## src/rtl/trigger_monitor.sv

```systemverilog
// trigger_monitor: locks onto a periodic trigger pulse and flags early/missing triggers while locked.
// Optional sticky error flag built only when TRIGGER_MONITOR_STICKY_EN is defined.
module trigger_monitor #(
    parameter int N        = 2,
    parameter int TOL      = 0,
    parameter int LOCK_CNT = 3,
    parameter int CNT_W    = 8
) (
    input  logic             clk,
    input  logic             rst,
    input  logic             nul,
    input  logic             trigger,
    output logic             locked,
    output logic             err_early,
    output logic             err_late,
    output logic [CNT_W-1:0] period,
    output logic [7:0]       err_cnt,
    output logic             err_flag
);
    typedef enum logic [1:0] {IDLE, ACQ, LOCKED} state_t;
    localparam int GW = $clog2(LOCK_CNT + 1);
    localparam logic [CNT_W:0] LO = (CNT_W+1)'(N - TOL);
    localparam logic [CNT_W:0] HI = (CNT_W+1)'(N + TOL);
    state_t state, state_nx;
    logic [CNT_W-1:0] cnt;
    logic [CNT_W:0] e;
    logic [GW-1:0] good, good_nx;
    logic in_rng, early, late, upd;
    // elapsed interval is one wider so a saturated counter cannot wrap
    assign e = {1'b0, cnt} + (CNT_W+1)'(1);
    assign in_rng = (e >= LO) && (e <= HI);
    always_comb begin
        state_nx = state;
        good_nx  = good;
        early    = 1'b0;
        late     = 1'b0;
        upd      = 1'b0;
        case (state)
            IDLE: begin
                if (trigger) begin
                    state_nx = ACQ;
                    good_nx  = '0;
                end
            end
            ACQ: begin
                if (trigger) begin
                    upd = 1'b1;
                    if (!in_rng) good_nx = '0;
                    else if (good == GW'(LOCK_CNT - 1)) begin
                        state_nx = LOCKED;
                        good_nx  = '0;
                    end else good_nx = good + GW'(1);
                end else if (e == HI) begin
                    state_nx = IDLE;
                    good_nx  = '0;
                end
            end
            LOCKED: begin
                if (trigger) begin
                    upd = 1'b1;
                    if (e < LO) begin
                        early    = 1'b1;
                        state_nx = ACQ;
                        good_nx  = '0;
                    end
                end else if (e == HI) begin
                    late     = 1'b1;
                    state_nx = IDLE;
                end
            end
            default: state_nx = IDLE;
        endcase
    end
    always_ff @(posedge clk) begin
        if (rst) begin
            state     <= IDLE;
            cnt       <= '0;
            good      <= '0;
            locked    <= 1'b0;
            err_early <= 1'b0;
            err_late  <= 1'b0;
            period    <= '0;
            err_cnt   <= '0;
        end else if (!nul) begin
            state     <= IDLE;
            cnt       <= '0;
            good      <= '0;
            locked    <= 1'b0;
            err_early <= 1'b0;
            err_late  <= 1'b0;
            err_cnt   <= '0;
        end else begin
            state     <= state_nx;
            good      <= good_nx;
            cnt       <= trigger ? '0 : (&cnt ? cnt : cnt + CNT_W'(1));
            locked    <= state_nx == LOCKED;
            err_early <= early;
            err_late  <= late;
            if (upd) period <= e[CNT_W-1:0];
            if ((early || late) && err_cnt != 8'hff) err_cnt <= err_cnt + 8'd1;
        end
    end
`ifdef TRIGGER_MONITOR_STICKY_EN
    always_ff @(posedge clk) begin
        if (rst || !nul) err_flag <= 1'b0;
        else if (early || late) err_flag <= 1'b1;
    end
`else
    assign err_flag = 1'b0;
`endif
endmodule

```

## config.mk

```make
export PLATFORM = ihp-sg13g2
export DESIGN_NAME = trigger_monitor
export DESIGN_NICKNAME = d
export VERILOG_FILES = /design/src/rtl/trigger_monitor.sv
export SDC_FILE = /design/constraint.sdc
export NUM_CORES = 1
export LEC_CHECK = 0
export ABC_AREA = 1
export BUFFER_PORTS_ARGS = -buffer_cell sg13g2_buf_2
export CORE_ASPECT_RATIO = 1.2
export CORE_MARGIN = 17
export CORE_UTILIZATION = 51
export CTS_BUF_LIST = sg13g2_buf_8 sg13g2_buf_16
export DETAILED_ROUTE_END_ITERATION = 8
export PLACE_DENSITY_LB_ADDON = 0.1
export SYNTH_ARGS = -nofsm -noshare
export SYNTH_HDL_FRONTEND = slang
export SYNTH_SLANG_ARGS = --single-unit
```

## constraint.sdc

```tcl
create_clock -name clk -period 1.4 [get_ports clk]
set_input_delay 0.14 -clock clk [delete_from_list [all_inputs] [get_ports clk]]
set_output_delay 0.14 -clock clk [all_outputs]
set_load 0.005 [all_outputs]
```

Yosys cells after proc, flatten, opt, wreduce, memory -nomap -nowiden. Index checks and enable logic that the tools add are counted.

Flip-flop bits (word level): 31. Input bits: 4. Output and inout port bits: 20.

$add $sub $neg: 4. Order comparisons: 3. Equality and inequality tests: 10. Mux-type cells: 24. Bitwise logic cells: 1. Reduce and logical (&&, ||, !) cells: 11.

Operator list (count): 2-to-1 mux 2 bit (14); adder 8 x 1 -> 8 bit, second input constant (2); case mux 2 bit (3 select lines) (2); adder 8 x 1 -> 9 bit, second input constant (1); equality test 9 x 2 -> 1 bit, second input constant (1); greater-or-equal comparator 9 x 2 -> 1 bit, second input constant (1); <= comparator 9 x 2 -> 1 bit, second input constant (1); < comparator 9 x 2 -> 1 bit, second input constant (1); 2-to-1 mux 1 bit (8); != test 8 bit, second input constant (1); AND reduction 8 bit (1); equality test 2 bit, second input constant (3); != test 2 bit, second input constant (3); AND reduction 5 bit (1); OR reduction 2 bit (2); != test 3 bit, second input constant (1); nonzero test 3 bit (1); OR reduction 3 bit (1); adder 2 x 1 -> 2 bit, second input constant (1); equality test 2 x 1 -> 1 bit, second input constant (1); logical AND 1 bit (2); zero test 2 bit (1); AND reduction 2 bit (1); logical OR 1 bit (1); inverter 1 bit (1).

Depth between registers and ports, before layout. Gate-level depths: netlist of run 1.

Depth after elaboration: 7. Depth in mapped cells: 13. Gate-level depth less buffers: 13.

Least setup slack after synthesis of run 1. OpenSTA, ideal clock, no wires.

Path kind: reg-to-reg. From: register cnt[0]. To: register err_cnt[4]. Setup time: 0.120 ns. Arrival: 1.334 ns. Required time: 1.280 ns. Slack: -0.054 ns. Cell stages (with the launch flop): 13. Clock period less this slack: 1.454 ns. Cell sequence: dfrbpq_1 > nand3_1 > nor3_2 > nand3_1 > nand2_1 > nand2_2 > nor2_2 > nand3_1 > nand2_2 > nand2_2 > inv_4 > nor2_2 > nor2_2.

Longest elaborated chain between the ends: 7.

RTL lines: start: declaration (RTL line 25) `logic [CNT_W-1:0] cnt;`; start signal: assignment (RTL line 95) `cnt <= trigger ? '0 : (&cnt ? cnt : cnt + CNT_W'(1));`; adder 8 x 1 -> 9 bit (*) (RTL line 30) `assign e = {1'b0, cnt} + (CNT_W+1)'(1);`; < comparator 9 x 2 -> 1 bit or equality test 9 x 2 -> 1 bit (tied branches) (RTL line 61, 66); 2-to-1 mux 1 bit (on tied branches) (RTL line 61, 66); 2-to-1 mux 1 bit (RTL line 59) `if (trigger) begin`; 2-to-1 mux 1 bit (RTL line 38) `case (state)`; logical OR 1 bit (*) (RTL line 100) `if ((early || late) && err_cnt != 8'hff) err_cnt <= err_cnt + 8'd1;`; logical AND 1 bit (*) (RTL line 100); end signal: assignment (RTL line 100); end: declaration (RTL line 17) `output logic [7:0] err_cnt,`.

Mark *: on every way between the ends. The rest lies on a longest branch, timed or not. A chain may end at the register's enable or synchronous reset.

Final worst setup path of run 1.
From: register cnt[0]. To: register state[0].

Longest elaborated chain between the ends: 6.

RTL lines: adder 8 x 1 -> 9 bit (*) (RTL line 30); greater-or-equal comparator 9 x 2 -> 1 bit or <= comparator 9 x 2 -> 1 bit (tied branches) (RTL line 31) `assign in_rng = (e >= LO) && (e <= HI);`; logical AND 1 bit (RTL line 31); 2-to-1 mux 2 bit (RTL line 48) `if (!in_rng) good_nx = '0;`; 2-to-1 mux 2 bit (RTL line 46) `if (trigger) begin`; case mux 2 bit (3 select lines) (*) (RTL line 38); end signal: assignment (RTL line 93) `state <= state_nx;`; end: declaration (RTL line 24) `state_t state, state_nx;`.

Marks and branches as above.

==> results of run 1 <==
synth_stat cells:
cell,count
dfrbpq_1,30
nor2_1,14
inv_2,1
a22oi_1,1
buf_1,2
nand2b_2,1
inv_4,1
nand2_1,23
o21ai_1,12
nor4_1,1
nor2b_1,3
and2_1,2
xnor2_1,7
tiehi,1
nand3_1,17
nand2_2,3
nand4_1,3
nand2b_1,4
nor3_1,1
nor3_2,1
inv_1,14
nor2_2,14
tielo,1
a21oi_1,22
stage by stage:
stage	worst slack, ns	power, mW
4_1_cts	-0.02403	1.980
3_3_place_gp	0.02202	1.237
2_1_floorplan	-0.04914	1.219
3_5_place_dp	-0.05664	1.239
6_report	-0.05423	1.973
5_1_grt	-0.2103	2.033
worst min-delay path, stage by stage:
cell,delay [ns]
buf_2,0.06
nor2_1,0.05
o21ai_1,0.04
nor2_1,0.04
kinds of logic after synthesis:
group / share of synthesized area [%]
compound gates: 11.46
other cells: 0.5208
buf+inv: 3.906
simple gates: 27.73
flops: 52.74
xor+xnor: 3.646
layer usage:
layer	up-vias	routed length [um]
Metal1	775	-
Metal2	605	3057
Metal3	41	1759
Metal4	0	193
Metal5	-	0
report_power, final:
part,switching (mW),total [mW],internal [mW]
Combinational,0.0396,0.0576,0.0180
Sequential,0.00318,1.18,1.17
Clock,0.255,0.740,0.485
layout make-up:
type / count / share of cell area [%]
Multi-Input combinational cell: 129 / 33.05
Timing Repair Buffer: 51 / 11.31
Inverter: 16 / 2.569
Clock inverter: 7 / 1.038
Tie cell: 31 / 6.126
Sequential cell: 30 / 40.12
Clock buffer: 9 / 5.781
flip-flops by register name (all words and copies together) (netlist names):
signal     cells
good           2
locked         1
err_early      1
period         8
cnt            8
state          1
err_late       1
err_cnt        8
worst paths after layout:
| path | slack, ns | end | startpoint | cells past startpoint |
|---|---|---|---|---|
| setup reg to reg | -0.05 | state[0]$_SDFF_PP0_ | cnt[0]$_SDFFE_PP0N_ | 12 |
| hold / removal | 0.20 | locked$_SDFF_PP0_ | rst | 4 |
| hold reg to reg | 0.29 | err_cnt[7]$_SDFFE_PP0P_ | err_cnt[7]$_SDFFE_PP0P_ | 2 |
| setup / recovery | -0.05 | state[0]$_SDFF_PP0_ | cnt[0]$_SDFFE_PP0N_ | 12 |
what timing repair did:
action | in CTS | in global routing
cloned | 0 | 0
endpoints found under the hold margin | 0 | 0
pin swaps | 7 | 12
setup endpoints to repair | 12 | 12
setup buffers | 1 | 2
resized for setup | 2 | 7
==> impl_metrics.xml, run 1 <==
<?xml version="1.0" encoding="UTF-8"?>
<metrics>
  <group name="run_status">
    <metric name="status" unit="">finished, violations left</metric>
    <metric name="violations_in_the_final_reports" unit="">negative setup slack</metric>
  </group>
  <group name="finish">
    <metric name="post_route_cells_drive_above_1_share" unit="%">22.71</metric>
    <metric name="post-route-cell-area" unit="um2">3672</metric>
    <metric name="multi_input_comb_area" unit="um2">1214</metric>
    <metric name="seq_area" unit="um2">1473</metric>
    <metric name="layout.filler_cells" unit="">247</metric>
    <metric name="layout.cells.non_filler" unit="">273</metric>
    <metric name="layout_commonest_cell" unit="">tiehi</metric>
    <metric name="antenna_cells" unit="">0</metric>
    <metric name="final_nets" unit="">272</metric>
    <metric name="finish.utilization" unit="%">72.29</metric>
    <metric name="final_cell_mix" unit="">30 x tiehi, 28 x dfrbpq_1, 26 x buf_1, 25 x buf_2</metric>
    <metric name="syn2layout_area_growth" unit="%">31.77</metric>
  </group>
  <group name="sta">
    <metric name="setup_viol" unit="">11</metric>
    <metric name="timing_worst_slew_pin_value" unit="ns">0.2835</metric>
    <metric name="final_hold_viol_count" unit="">0</metric>
    <metric name="skew" unit="ns">0.002662</metric>
    <metric name="setup_total_negative_slack" unit="ns">-0.2579</metric>
    <metric name="final_min_period_over_clock_period" unit="%">103.9</metric>
    <metric name="maxSlewHeadroom" unit="%">88.69</metric>
    <metric name="hold-worst-slack" unit="ns">0.1989</metric>
    <metric name="drv_fanout" unit="">0</metric>
    <metric name="fmax" unit="MHz">687.6</metric>
    <metric name="timing.final.ws_setup" unit="ns">-0.05423</metric>
    <metric name="period_minus_slack" unit="ns">1.454</metric>
    <metric name="rsz0062_at_grt" unit="">yes</metric>
    <metric name="finalMaxSlewViolations" unit="">0</metric>
  </group>
  <group name="clock_tree">
    <metric name="clock_sink_count" unit="">30</metric>
    <metric name="clk-insertion-delay-late" unit="ns">0.17</metric>
    <metric name="cts-buffers-inserted" unit="">9</metric>
    <metric name="htree_levels" unit="">3</metric>
    <metric name="cts_hold_repair.buffers" unit="">0</metric>
    <metric name="cts.clk_slew.worst_paths" unit="ns">0.02</metric>
    <metric name="max-clock-path-buffers" unit="">2</metric>
    <metric name="root_buffer" unit="">buf_8</metric>
    <metric name="cts_tree" unit="">done</metric>
  </group>
  <group name="worst_setup_path">
    <metric name="critical_path_class" unit="">register to register</metric>
    <metric name="cpMaxStageDelayCell" unit="">dfrbpq_2</metric>
    <metric name="cp_num_buf_inv" unit="">3</metric>
    <metric name="crit_path_start_kind" unit="">register</metric>
    <metric name="timing.critical_path.slowest_cell_delay" unit="ns">0.18</metric>
    <metric name="cp_cell_sequence" unit="">nand3_1 -&gt; nor2_2 -&gt; nand3_1 -&gt; nand2_1 -&gt; nand3_1 -&gt; nor2_2 -&gt; buf_1 -&gt; buf_2 -&gt; nand2_2 -&gt; buf_2 -&gt; o21ai_1 -&gt; a21oi_1</metric>
    <metric name="critPathMostFrequentCell" unit="">nand3_1</metric>
    <metric name="setup.worst_path.end_class" unit="">register</metric>
    <metric name="timing.critical_path.fanout_max" unit="">3</metric>
    <metric name="timing.critical_path.arrival" unit="ns">1.50</metric>
    <metric name="required_time_at_the_endpoint_of_the_critical_path" unit="ns">1.44</metric>
    <metric name="critical-path-top-delay-family" unit="">simple AND/OR/NAND/NOR gates</metric>
  </group>
  <group name="global_route">
    <metric name="globalRoutemetal2Util" unit="%">20.51</metric>
    <metric name="gr-total-overflow" unit="">0</metric>
    <metric name="globalRouteTotalUtil" unit="%">6.751</metric>
    <metric name="use_metal4" unit="%">0</metric>
    <metric name="grt_start_max_net_pins" unit="">9</metric>
    <metric name="use_metal3" unit="%">8.607</metric>
    <metric name="grt_first_pass_wirelength" unit="um">8236</metric>
    <metric name="grt_pass1_vias" unit="">1393</metric>
    <metric name="grt_antenna_before_repair" unit="">0</metric>
    <metric name="global_route.peak_usage_layer" unit="">Metal2</metric>
  </group>
  <group name="route">
    <metric name="wl_per_cell" unit="um">18.35</metric>
    <metric name="dr.pass1.iters" unit="">4</metric>
    <metric name="ant_nets" unit="">0</metric>
    <metric name="postRouteWirelength" unit="um">5009</metric>
    <metric name="drt_iter0_drc" unit="">88</metric>
    <metric name="dr_total_vias" unit="">1421</metric>
    <metric name="drcViolationCount" unit="">0</metric>
    <metric name="routed_via_density" unit="">5.205</metric>
  </group>
  <group name="synthesis">
    <metric name="synthesized_instance_count" unit="">179</metric>
    <metric name="yosys_top_cell_area_share" unit="%">52.74</metric>
    <metric name="post_synth_main_area_contributors" unit="">dfrbpq_1 53%, a21oi_1 7.2%, nand2_1 6.0%, nand3_1 5.5%, nor2_2 5.5%</metric>
    <metric name="syn-mean-instance-area" unit="um2">15.57</metric>
    <metric name="seq_area_frac_synth" unit="%">52.74</metric>
    <metric name="number_of_unique_standard_cell_types_used_by_synthesis" unit="">24</metric>
    <metric name="mappedNetlistArea" unit="um2">2787</metric>
    <metric name="yosysTopAreaCell" unit="">dfrbpq_1</metric>
    <metric name="ys_seq_elements" unit="">30</metric>
    <metric name="yosys_warning_count" unit="">1</metric>
  </group>
  <group name="placed_design">
    <metric name="port_buffers" unit="">22</metric>
    <metric name="dp_hpwl" unit="um">3984</metric>
    <metric name="gp_congestion" unit="">0.4871</metric>
    <metric name="dp.cells" unit="">254</metric>
    <metric name="post_dp_cell_area" unit="um2">3373</metric>
  </group>
  <group name="power">
    <metric name="power.static_leakage" unit="nW">105.8</metric>
    <metric name="power_per_cell_area" unit="nW/um2">537.3</metric>
    <metric name="max-vdd-ir-drop" unit="mV">5.495</metric>
  </group>
  <group name="floorplan">
    <metric name="top_level_ports" unit="">24</metric>
    <metric name="initial_core_util" unit="%">54.86</metric>
    <metric name="rows" unit="">20</metric>
    <metric name="coreArea" unit="um2">5080</metric>
    <metric name="floorplan.die.height" unit="um">115.0</metric>
    <metric name="nWellTaps" unit="">0</metric>
    <metric name="dieArea" unit="um2">11670</metric>
    <metric name="floorplan.die.width" unit="um">101.5</metric>
  </group>
  <group name="worst_hold_path">
    <metric name="worst_hold_path_class" unit="">primary input to register</metric>
  </group>
  <group name="flow_run">
    <metric name="drv.max_cap_violation_count" unit="">0</metric>
  </group>
</metrics>
(Power assumes the default switching activity.)
==> inputs of run 2 (changes only) <==
==> constraint.sdc (replaced) <==
create_clock -name clk -period 1.4 [get_ports clk]
set_input_delay 0.28 -clock clk [delete_from_list [all_inputs] [get_ports clk]]
set_output_delay 0.28 -clock clk [all_outputs]
set_load 0.005 [all_outputs]
==> run 2 against run 1 <==
  * The run still ends with negative setup slack unresolved
  * Worst setup slack gained 0.028 ns
  * Final cell count increased by 1.1%
  * Die area unchanged
  * Utilization increased by 0.57 points
  * Clock-buffer cell count did not move
  * Sequential power about the same
  * First-iteration DRC count decreased by 11%
  * Global-route usage grew 0.055 points
  * Fmax up 1.9%
  * Largest cell class unchanged
  * Largest power group unchanged
==> impl_metrics.xml, run 2 (same netlist as run 1, synthesis figures left out) <==
<?xml version="1.0" encoding="UTF-8"?>
<metrics>
  <group name="route">
    <metric name="postRouteWirelength" unit="um">5059</metric>
    <metric name="dr_total_vias" unit="">1402</metric>
    <metric name="dr.pass1.iters" unit="">4</metric>
    <metric name="drt_iter0_drc" unit="">78</metric>
    <metric name="metal3WireLength" unit="um">1679</metric>
    <metric name="routed_via_density" unit="">5.080</metric>
    <metric name="ant_nets" unit="">0</metric>
    <metric name="metal2_length" unit="um">3223</metric>
    <metric name="detailroute.wirelength.metal4" unit="um">156</metric>
    <metric name="wl_per_cell" unit="um">18.33</metric>
    <metric name="drcViolationCount" unit="">0</metric>
    <metric name="highest-signal-layer" unit="">Metal4</metric>
  </group>
  <group name="worst_setup_path">
    <metric name="r2r_end" unit="">err_cnt[1]$_SDFFE_PP0P_</metric>
    <metric name="timing.reg2reg.worst_path_depth" unit="">13</metric>
    <metric name="critical_path_class" unit="">register to register</metric>
    <metric name="timing.critical_path.arrival" unit="ns">1.47</metric>
    <metric name="r2r_start" unit="">cnt[1]$_SDFFE_PP0N_</metric>
    <metric name="setup.worst_path.end_class" unit="">register</metric>
    <metric name="crit_path_start_kind" unit="">register</metric>
    <metric name="timing.critical_path.fanout_max" unit="">5</metric>
    <metric name="timing.reg2reg.setup_slack" unit="ns">-0.03</metric>
    <metric name="required_time_at_the_endpoint_of_the_critical_path" unit="ns">1.45</metric>
  </group>
  <group name="sta">
    <metric name="fmax" unit="MHz">701.0</metric>
    <metric name="skew" unit="ns">0.003411</metric>
    <metric name="hold-worst-slack" unit="ns">0.3206</metric>
    <metric name="final_hold_viol_count" unit="">0</metric>
    <metric name="timing.final.ws_setup" unit="ns">-0.02658</metric>
    <metric name="timing_worst_slew_pin_value" unit="ns">0.2645</metric>
    <metric name="finalMaxSlewViolations" unit="">0</metric>
    <metric name="maxSlewHeadroom" unit="%">89.45</metric>
    <metric name="drv_fanout" unit="">0</metric>
    <metric name="rsz0062_at_grt" unit="">yes</metric>
    <metric name="setup_viol" unit="">6</metric>
    <metric name="final_min_period_over_clock_period" unit="%">101.9</metric>
    <metric name="period_minus_slack" unit="ns">1.427</metric>
    <metric name="setup_total_negative_slack" unit="ns">-0.1099</metric>
  </group>
  <group name="global_route">
    <metric name="gr-total-overflow" unit="">0</metric>
    <metric name="grt_antenna_before_repair" unit="">0</metric>
    <metric name="grt_pass1_vias" unit="">1370</metric>
    <metric name="grt_start_max_net_pins" unit="">9</metric>
    <metric name="globalRouteTotalUtil" unit="%">6.805</metric>
    <metric name="grt_first_pass_wirelength" unit="um">8524</metric>
  </group>
  <group name="finish">
    <metric name="final_nets" unit="">275</metric>
    <metric name="layout_top_registers" unit="">cnt (8), err_cnt (8), period (8)</metric>
    <metric name="finish.utilization" unit="%">72.86</metric>
    <metric name="post_route_cells_drive_above_1_share" unit="%">21.74</metric>
    <metric name="final_cell_mix" unit="">30 x tiehi, 29 x dfrbpq_1, 29 x buf_1, 24 x buf_2, 22 x a21oi_1</metric>
    <metric name="syn2layout_area_growth" unit="%">32.81</metric>
    <metric name="layout_commonest_cell" unit="">tiehi</metric>
    <metric name="antenna_cells" unit="">0</metric>
  </group>
  <group name="clock_tree">
    <metric name="max-clock-path-buffers" unit="">2</metric>
    <metric name="htree_levels" unit="">3</metric>
    <metric name="cts_hold_repair.buffers" unit="">0</metric>
    <metric name="clk-insertion-delay-late" unit="ns">0.17</metric>
    <metric name="cts-buffers-inserted" unit="">9</metric>
    <metric name="clock_sink_count" unit="">30</metric>
    <metric name="cts.clk_slew.worst_paths" unit="ns">0.03</metric>
    <metric name="cts_tree" unit="">done</metric>
    <metric name="root_buffer" unit="">buf_8</metric>
  </group>
  <group name="power">
    <metric name="max-vdd-ir-drop" unit="mV">5.378</metric>
    <metric name="power.static_leakage" unit="nW">103.8</metric>
    <metric name="power_per_cell_area" unit="nW/um2">532.9</metric>
  </group>
  <group name="run_status">
    <metric name="violations_in_the_final_reports" unit="">negative setup slack</metric>
    <metric name="status" unit="">finished, violations left</metric>
  </group>
  <group name="placed_design">
    <metric name="dp_hpwl" unit="um">4060</metric>
    <metric name="port_buffers" unit="">22</metric>
    <metric name="gp_congestion" unit="">0.4833</metric>
    <metric name="post-place-ws" unit="ns">-0.06895</metric>
  </group>
  <group name="floorplan">
    <metric name="nWellTaps" unit="">0</metric>
    <metric name="dieArea" unit="um2">11670</metric>
    <metric name="floorplan.die.height" unit="um">115.0</metric>
    <metric name="initial_core_util" unit="%">54.86</metric>
    <metric name="top_level_ports" unit="">24</metric>
    <metric name="rows" unit="">20</metric>
    <metric name="coreArea" unit="um2">5080</metric>
    <metric name="floorplan.die.width" unit="um">101.5</metric>
  </group>
  <group name="worst_hold_path">
    <metric name="worst_hold_startpoint" unit="">good[1]$_SDFFE_PP0P_</metric>
    <metric name="worstHoldEndpoint" unit="">good[1]$_SDFFE_PP0P_</metric>
    <metric name="hold_path_depth" unit="">2</metric>
    <metric name="worst_hold_path_class" unit="">register to register</metric>
  </group>
  <group name="flow_run">
    <metric name="drv.max_cap_violation_count" unit="">0</metric>
  </group>
</metrics>
[run 2: stage by stage]
step	power, mW	std cells	instance area (um2)
after floorplan	1.219	208	2999
after global placement	1.237	252	3362
after detailed placement	1.238	252	3362
after CTS	1.984	276	3698
after global routing	2.034	276	3701
final	1.972	276	3701
[run 2: worst max-delay path: stages (launching register included)]
cell and delay (ns):
dfrbpq_1 0.18, nand3_1 0.15, nor3_2 0.12, nand3_1 0.13, buf_1 0.11, nand2b_2 0.11, nand2_1 0.04, nor2_1 0.04
nand3_1 0.07, nand2_2 0.10, buf_8 0.10, nand3_1 0.04, nand2_1 0.07, nor2_2 0.05
[run 2: routing by layer]
metal	vias up	GRT usage (%)
Metal1	770	-
Metal2	597	21.67
Metal3	35	7.999
Metal4	0	0
Metal5	-	0
[run 2: timing repair]
item                       4_1_cts  5_1_grt
setup endpoints to repair       11       13
pin swaps                       14        3
setup buffers                    8        0
resized for setup                4        1
[run 2: cell type report]
type                    count  area [um2]
clock buffers               9       212.3
clock inverters             7       38.10
fillers                   256        1379
inverters                  16       94.35
multi-input cells         129        1208
flip-flops and latches     30        1471
tie cells                  31       225.0
repair buffers             54       451.8
[run 2: how the worst max path moves through the flow]
stage	start	end	slack [ns]	cells after the start
global placement	cnt[0]$_SDFFE_PP0N_	err_cnt[3]$_SDFFE_PP0P_	0.01	12
finish	cnt[1]$_SDFFE_PP0N_	err_cnt[1]$_SDFFE_PP0P_	-0.03	13
floorplan	cnt[0]$_SDFFE_PP0N_	err_cnt[5]$_SDFFE_PP0P_	-0.05	12
detailed placement	cnt[0]$_SDFFE_PP0N_	good[0]$_SDFFE_PP0P_	-0.07	11
global route	cnt[1]$_SDFFE_PP0N_	err_cnt[1]$_SDFFE_PP0P_	-0.21	12
CTS	cnt[0]$_SDFFE_PP0N_	err_cnt[3]$_SDFFE_PP0P_	-0.01	12
[run 2: power by group]
| part | internal, mW | switching (mW) | total (mW) |
|---|---|---|---|
| registers | 1.17 | 0.00327 | 1.18 |
| logic | 0.0176 | 0.0392 | 0.0569 |
| clock network | 0.485 | 0.255 | 0.740 |
==> inputs of run 3 (changes only) <==
--- a/config.mk
+++ b/config.mk
@@ -12,6 +12,7 @@
 export CORE_UTILIZATION = 51
 export CTS_BUF_LIST = sg13g2_buf_8 sg13g2_buf_16
 export DETAILED_ROUTE_END_ITERATION = 8
+export MAX_ROUTING_LAYER = Metal4
 export PLACE_DENSITY_LB_ADDON = 0.1
 export SYNTH_ARGS = -nofsm -noshare
 export SYNTH_HDL_FRONTEND = slang
==> run 3 against run 2 <==
  * The flow still finishes with violations (negative setup slack)
  * Clock power barely moved
  * Sequential power barely moved
  * Register-to-register slack barely moved
  * Die area did not move
  * Hold slack got worse by 0.0017 ns
  * Final cell count did not move
  * Flip-flop and latch count did not move
  * Fmax rose by 0.23%
  * Clock-buffer cell count did not move
  * Routed wire length fell by 0.20%
  * First-iteration DRC count rose by 15%
  * Utilization did not move
  * Critical endpoint is now err_cnt[4]$_SDFFE_PP0P_
  * Largest power group unchanged
==> impl_metrics.xml, run 3 (same netlist as run 1, synthesis figures left out) <==
<?xml version="1.0" encoding="UTF-8"?>
<metrics>
  <group name="run_status">
    <metric name="status" unit="">finished, violations left</metric>
    <metric name="violations_in_the_final_reports" unit="">negative setup slack</metric>
  </group>
  <group name="global_route">
    <metric name="grt_pass1_vias" unit="">1386</metric>
    <metric name="gr-total-overflow" unit="">0</metric>
    <metric name="grt_start_max_net_pins" unit="">9</metric>
    <metric name="grt_antenna_before_repair" unit="">0</metric>
    <metric name="grt_first_pass_wirelength" unit="um">8532</metric>
    <metric name="globalRouteTotalUtil" unit="%">9.635</metric>
  </group>
  <group name="finish">
    <metric name="layout.filler_cells" unit="">256</metric>
    <metric name="post_route_cells_drive_above_1_share" unit="%">21.74</metric>
    <metric name="post-route-cell-area" unit="um2">3701</metric>
    <metric name="layout_commonest_cell" unit="">tiehi</metric>
    <metric name="final_cell_mix" unit="">30 x tiehi, 29 x dfrbpq_1, 29 x buf_1, 24 x buf_2, 22 x a21oi_1</metric>
    <metric name="final_nets" unit="">275</metric>
    <metric name="antenna_cells" unit="">0</metric>
    <metric name="syn2layout_area_growth" unit="%">32.81</metric>
    <metric name="layout_top_registers" unit="">cnt (8), err_cnt (8), period (8)</metric>
  </group>
  <group name="placed_design">
    <metric name="dp_hpwl" unit="um">4060</metric>
    <metric name="post-place-ws" unit="ns">-0.06895</metric>
    <metric name="port_buffers" unit="">22</metric>
    <metric name="gp_congestion" unit="">0.5962</metric>
    <metric name="post_dp_cell_area" unit="um2">3362</metric>
  </group>
  <group name="sta">
    <metric name="fmax" unit="MHz">702.6</metric>
    <metric name="drv_fanout" unit="">0</metric>
    <metric name="timing_worst_slew_pin_value" unit="ns">0.2608</metric>
    <metric name="period_minus_slack" unit="ns">1.423</metric>
    <metric name="timing.final.ws_setup" unit="ns">-0.02331</metric>
    <metric name="setup_viol" unit="">6</metric>
    <metric name="finalMaxSlewViolations" unit="">0</metric>
    <metric name="rsz0062_at_grt" unit="">yes</metric>
    <metric name="final_hold_viol_count" unit="">0</metric>
    <metric name="hold-worst-slack" unit="ns">0.3189</metric>
    <metric name="final_min_period_over_clock_period" unit="%">101.7</metric>
    <metric name="skew" unit="ns">0.003666</metric>
    <metric name="maxSlewHeadroom" unit="%">89.60</metric>
  </group>
  <group name="route">
    <metric name="metal2_length" unit="um">3248</metric>
    <metric name="drcViolationCount" unit="">0</metric>
    <metric name="metal3WireLength" unit="um">1667</metric>
    <metric name="wl_per_cell" unit="um">18.29</metric>
    <metric name="routed_via_density" unit="">5.047</metric>
    <metric name="detailroute.wirelength.metal4" unit="um">133</metric>
    <metric name="ant_nets" unit="">0</metric>
    <metric name="dr.pass1.iters" unit="">4</metric>
    <metric name="postRouteWirelength" unit="um">5049</metric>
    <metric name="drt_iter0_drc" unit="">90</metric>
    <metric name="dr_total_vias" unit="">1393</metric>
  </group>
  <group name="worst_setup_path">
    <metric name="required_time_at_the_endpoint_of_the_critical_path" unit="ns">1.45</metric>
    <metric name="crit_path_start_kind" unit="">register</metric>
    <metric name="critical_path_class" unit="">register to register</metric>
    <metric name="timing.reg2reg.worst_path_depth" unit="">13</metric>
    <metric name="setup.worst_path.end_class" unit="">register</metric>
    <metric name="timing.critical_path.arrival" unit="ns">1.47</metric>
    <metric name="timing.critical_path.fanout_max" unit="">5</metric>
  </group>
  <group name="power">
    <metric name="power_per_cell_area" unit="nW/um2">532.9</metric>
    <metric name="power.static_leakage" unit="nW">103.8</metric>
    <metric name="max-vdd-ir-drop" unit="mV">5.392</metric>
  </group>
  <group name="floorplan">
    <metric name="floorplan.die.width" unit="um">101.5</metric>
    <metric name="nWellTaps" unit="">0</metric>
    <metric name="rows" unit="">20</metric>
    <metric name="top_level_ports" unit="">24</metric>
    <metric name="dieArea" unit="um2">11670</metric>
    <metric name="floorplan.die.height" unit="um">115.0</metric>
    <metric name="initial_core_util" unit="%">54.86</metric>
    <metric name="coreArea" unit="um2">5080</metric>
  </group>
  <group name="clock_tree">
    <metric name="htree_levels" unit="">3</metric>
    <metric name="cts_tree" unit="">done</metric>
    <metric name="cts.clk_slew.worst_paths" unit="ns">0.03</metric>
    <metric name="clk-insertion-delay-late" unit="ns">0.17</metric>
    <metric name="cts_hold_repair.buffers" unit="">0</metric>
    <metric name="root_buffer" unit="">buf_8</metric>
    <metric name="max-clock-path-buffers" unit="">2</metric>
    <metric name="clock_sink_count" unit="">30</metric>
    <metric name="cts-buffers-inserted" unit="">9</metric>
  </group>
  <group name="worst_hold_path">
    <metric name="worst_hold_path_class" unit="">register to register</metric>
    <metric name="hold_path_depth" unit="">2</metric>
  </group>
  <group name="flow_run">
    <metric name="drv.max_cap_violation_count" unit="">0</metric>
  </group>
</metrics>
## run 3: cell type report
type                       instances  area [um2]  share of cell area (%)
multi-input combinational        129        1208                   32.65
inverter                          16       94.35                   2.549
timing repair buffer              54       451.8                   12.21
clock buffer                       9       212.3                   5.735
sequential                        30        1471                   39.75
tie                               31       225.0                   6.078
clock inverter                     7       38.10                   1.029
## run 3: worst paths after layout
path         slack (ns)                  from                      end
max               -0.02   cnt[1]$_SDFFE_PP0N_  err_cnt[4]$_SDFFE_PP0P_
min                0.32  good[1]$_SDFFE_PP0P_     good[1]$_SDFFE_PP0P_
max reg2reg       -0.02   cnt[1]$_SDFFE_PP0N_  err_cnt[4]$_SDFFE_PP0P_
min reg2reg        0.32  good[1]$_SDFFE_PP0P_     good[1]$_SDFFE_PP0P_
## run 3: stage by stage
step	power (mW)	util (%)	TNS, ns	std cells
6_report	1.973	72.86	-0.09168	276
5_1_grt	2.034	72.86	-2.185	276
4_1_cts	1.984	72.79	-0.03699	276
3_5_place_dp	1.238	66.18	-0.4695	252
3_3_place_gp	1.237	66.18	0	252
2_1_floorplan	1.219	-	-0.3027	208
## run 3: timing repair
item	4_1_cts	5_1_grt
endpoints found under the setup margin	11	13
pin swaps	14	3
gates resized for setup	4	1
setup buffers	8	0
## run 3: report_power, final
| part | internal [mW] | switching [mW] |
|---|---|---|
| Sequential | 1.17 | 0.00324 |
| Combinational | 0.0176 | 0.0392 |
| Clock | 0.485 | 0.255 |
## run 3: routing by layer
metal / vias to the layer above / part of all wire [%] / track usage [%]
Metal1: 772 / - / -
Metal2: 592 / 64 / 21.62
Metal3: 29 / 33 / 8.029
Metal4: 0 / 2.6 / 0
Metal5: - / 0 / -
## run 3: worst max-delay path, cell delays in order, from the launching register on
cell	delay (ns)
dfrbpq_1	0.18
nand3_1	0.15
nor3_2	0.12
nand3_1	0.13
buf_1	0.11
nand2b_2	0.11
nand2_1	0.04
nor2_1	0.04
nand3_1	0.06
nand2_2	0.10
buf_8	0.10
nand3_1	0.03
nand2_1	0.08
nor2_2	0.05
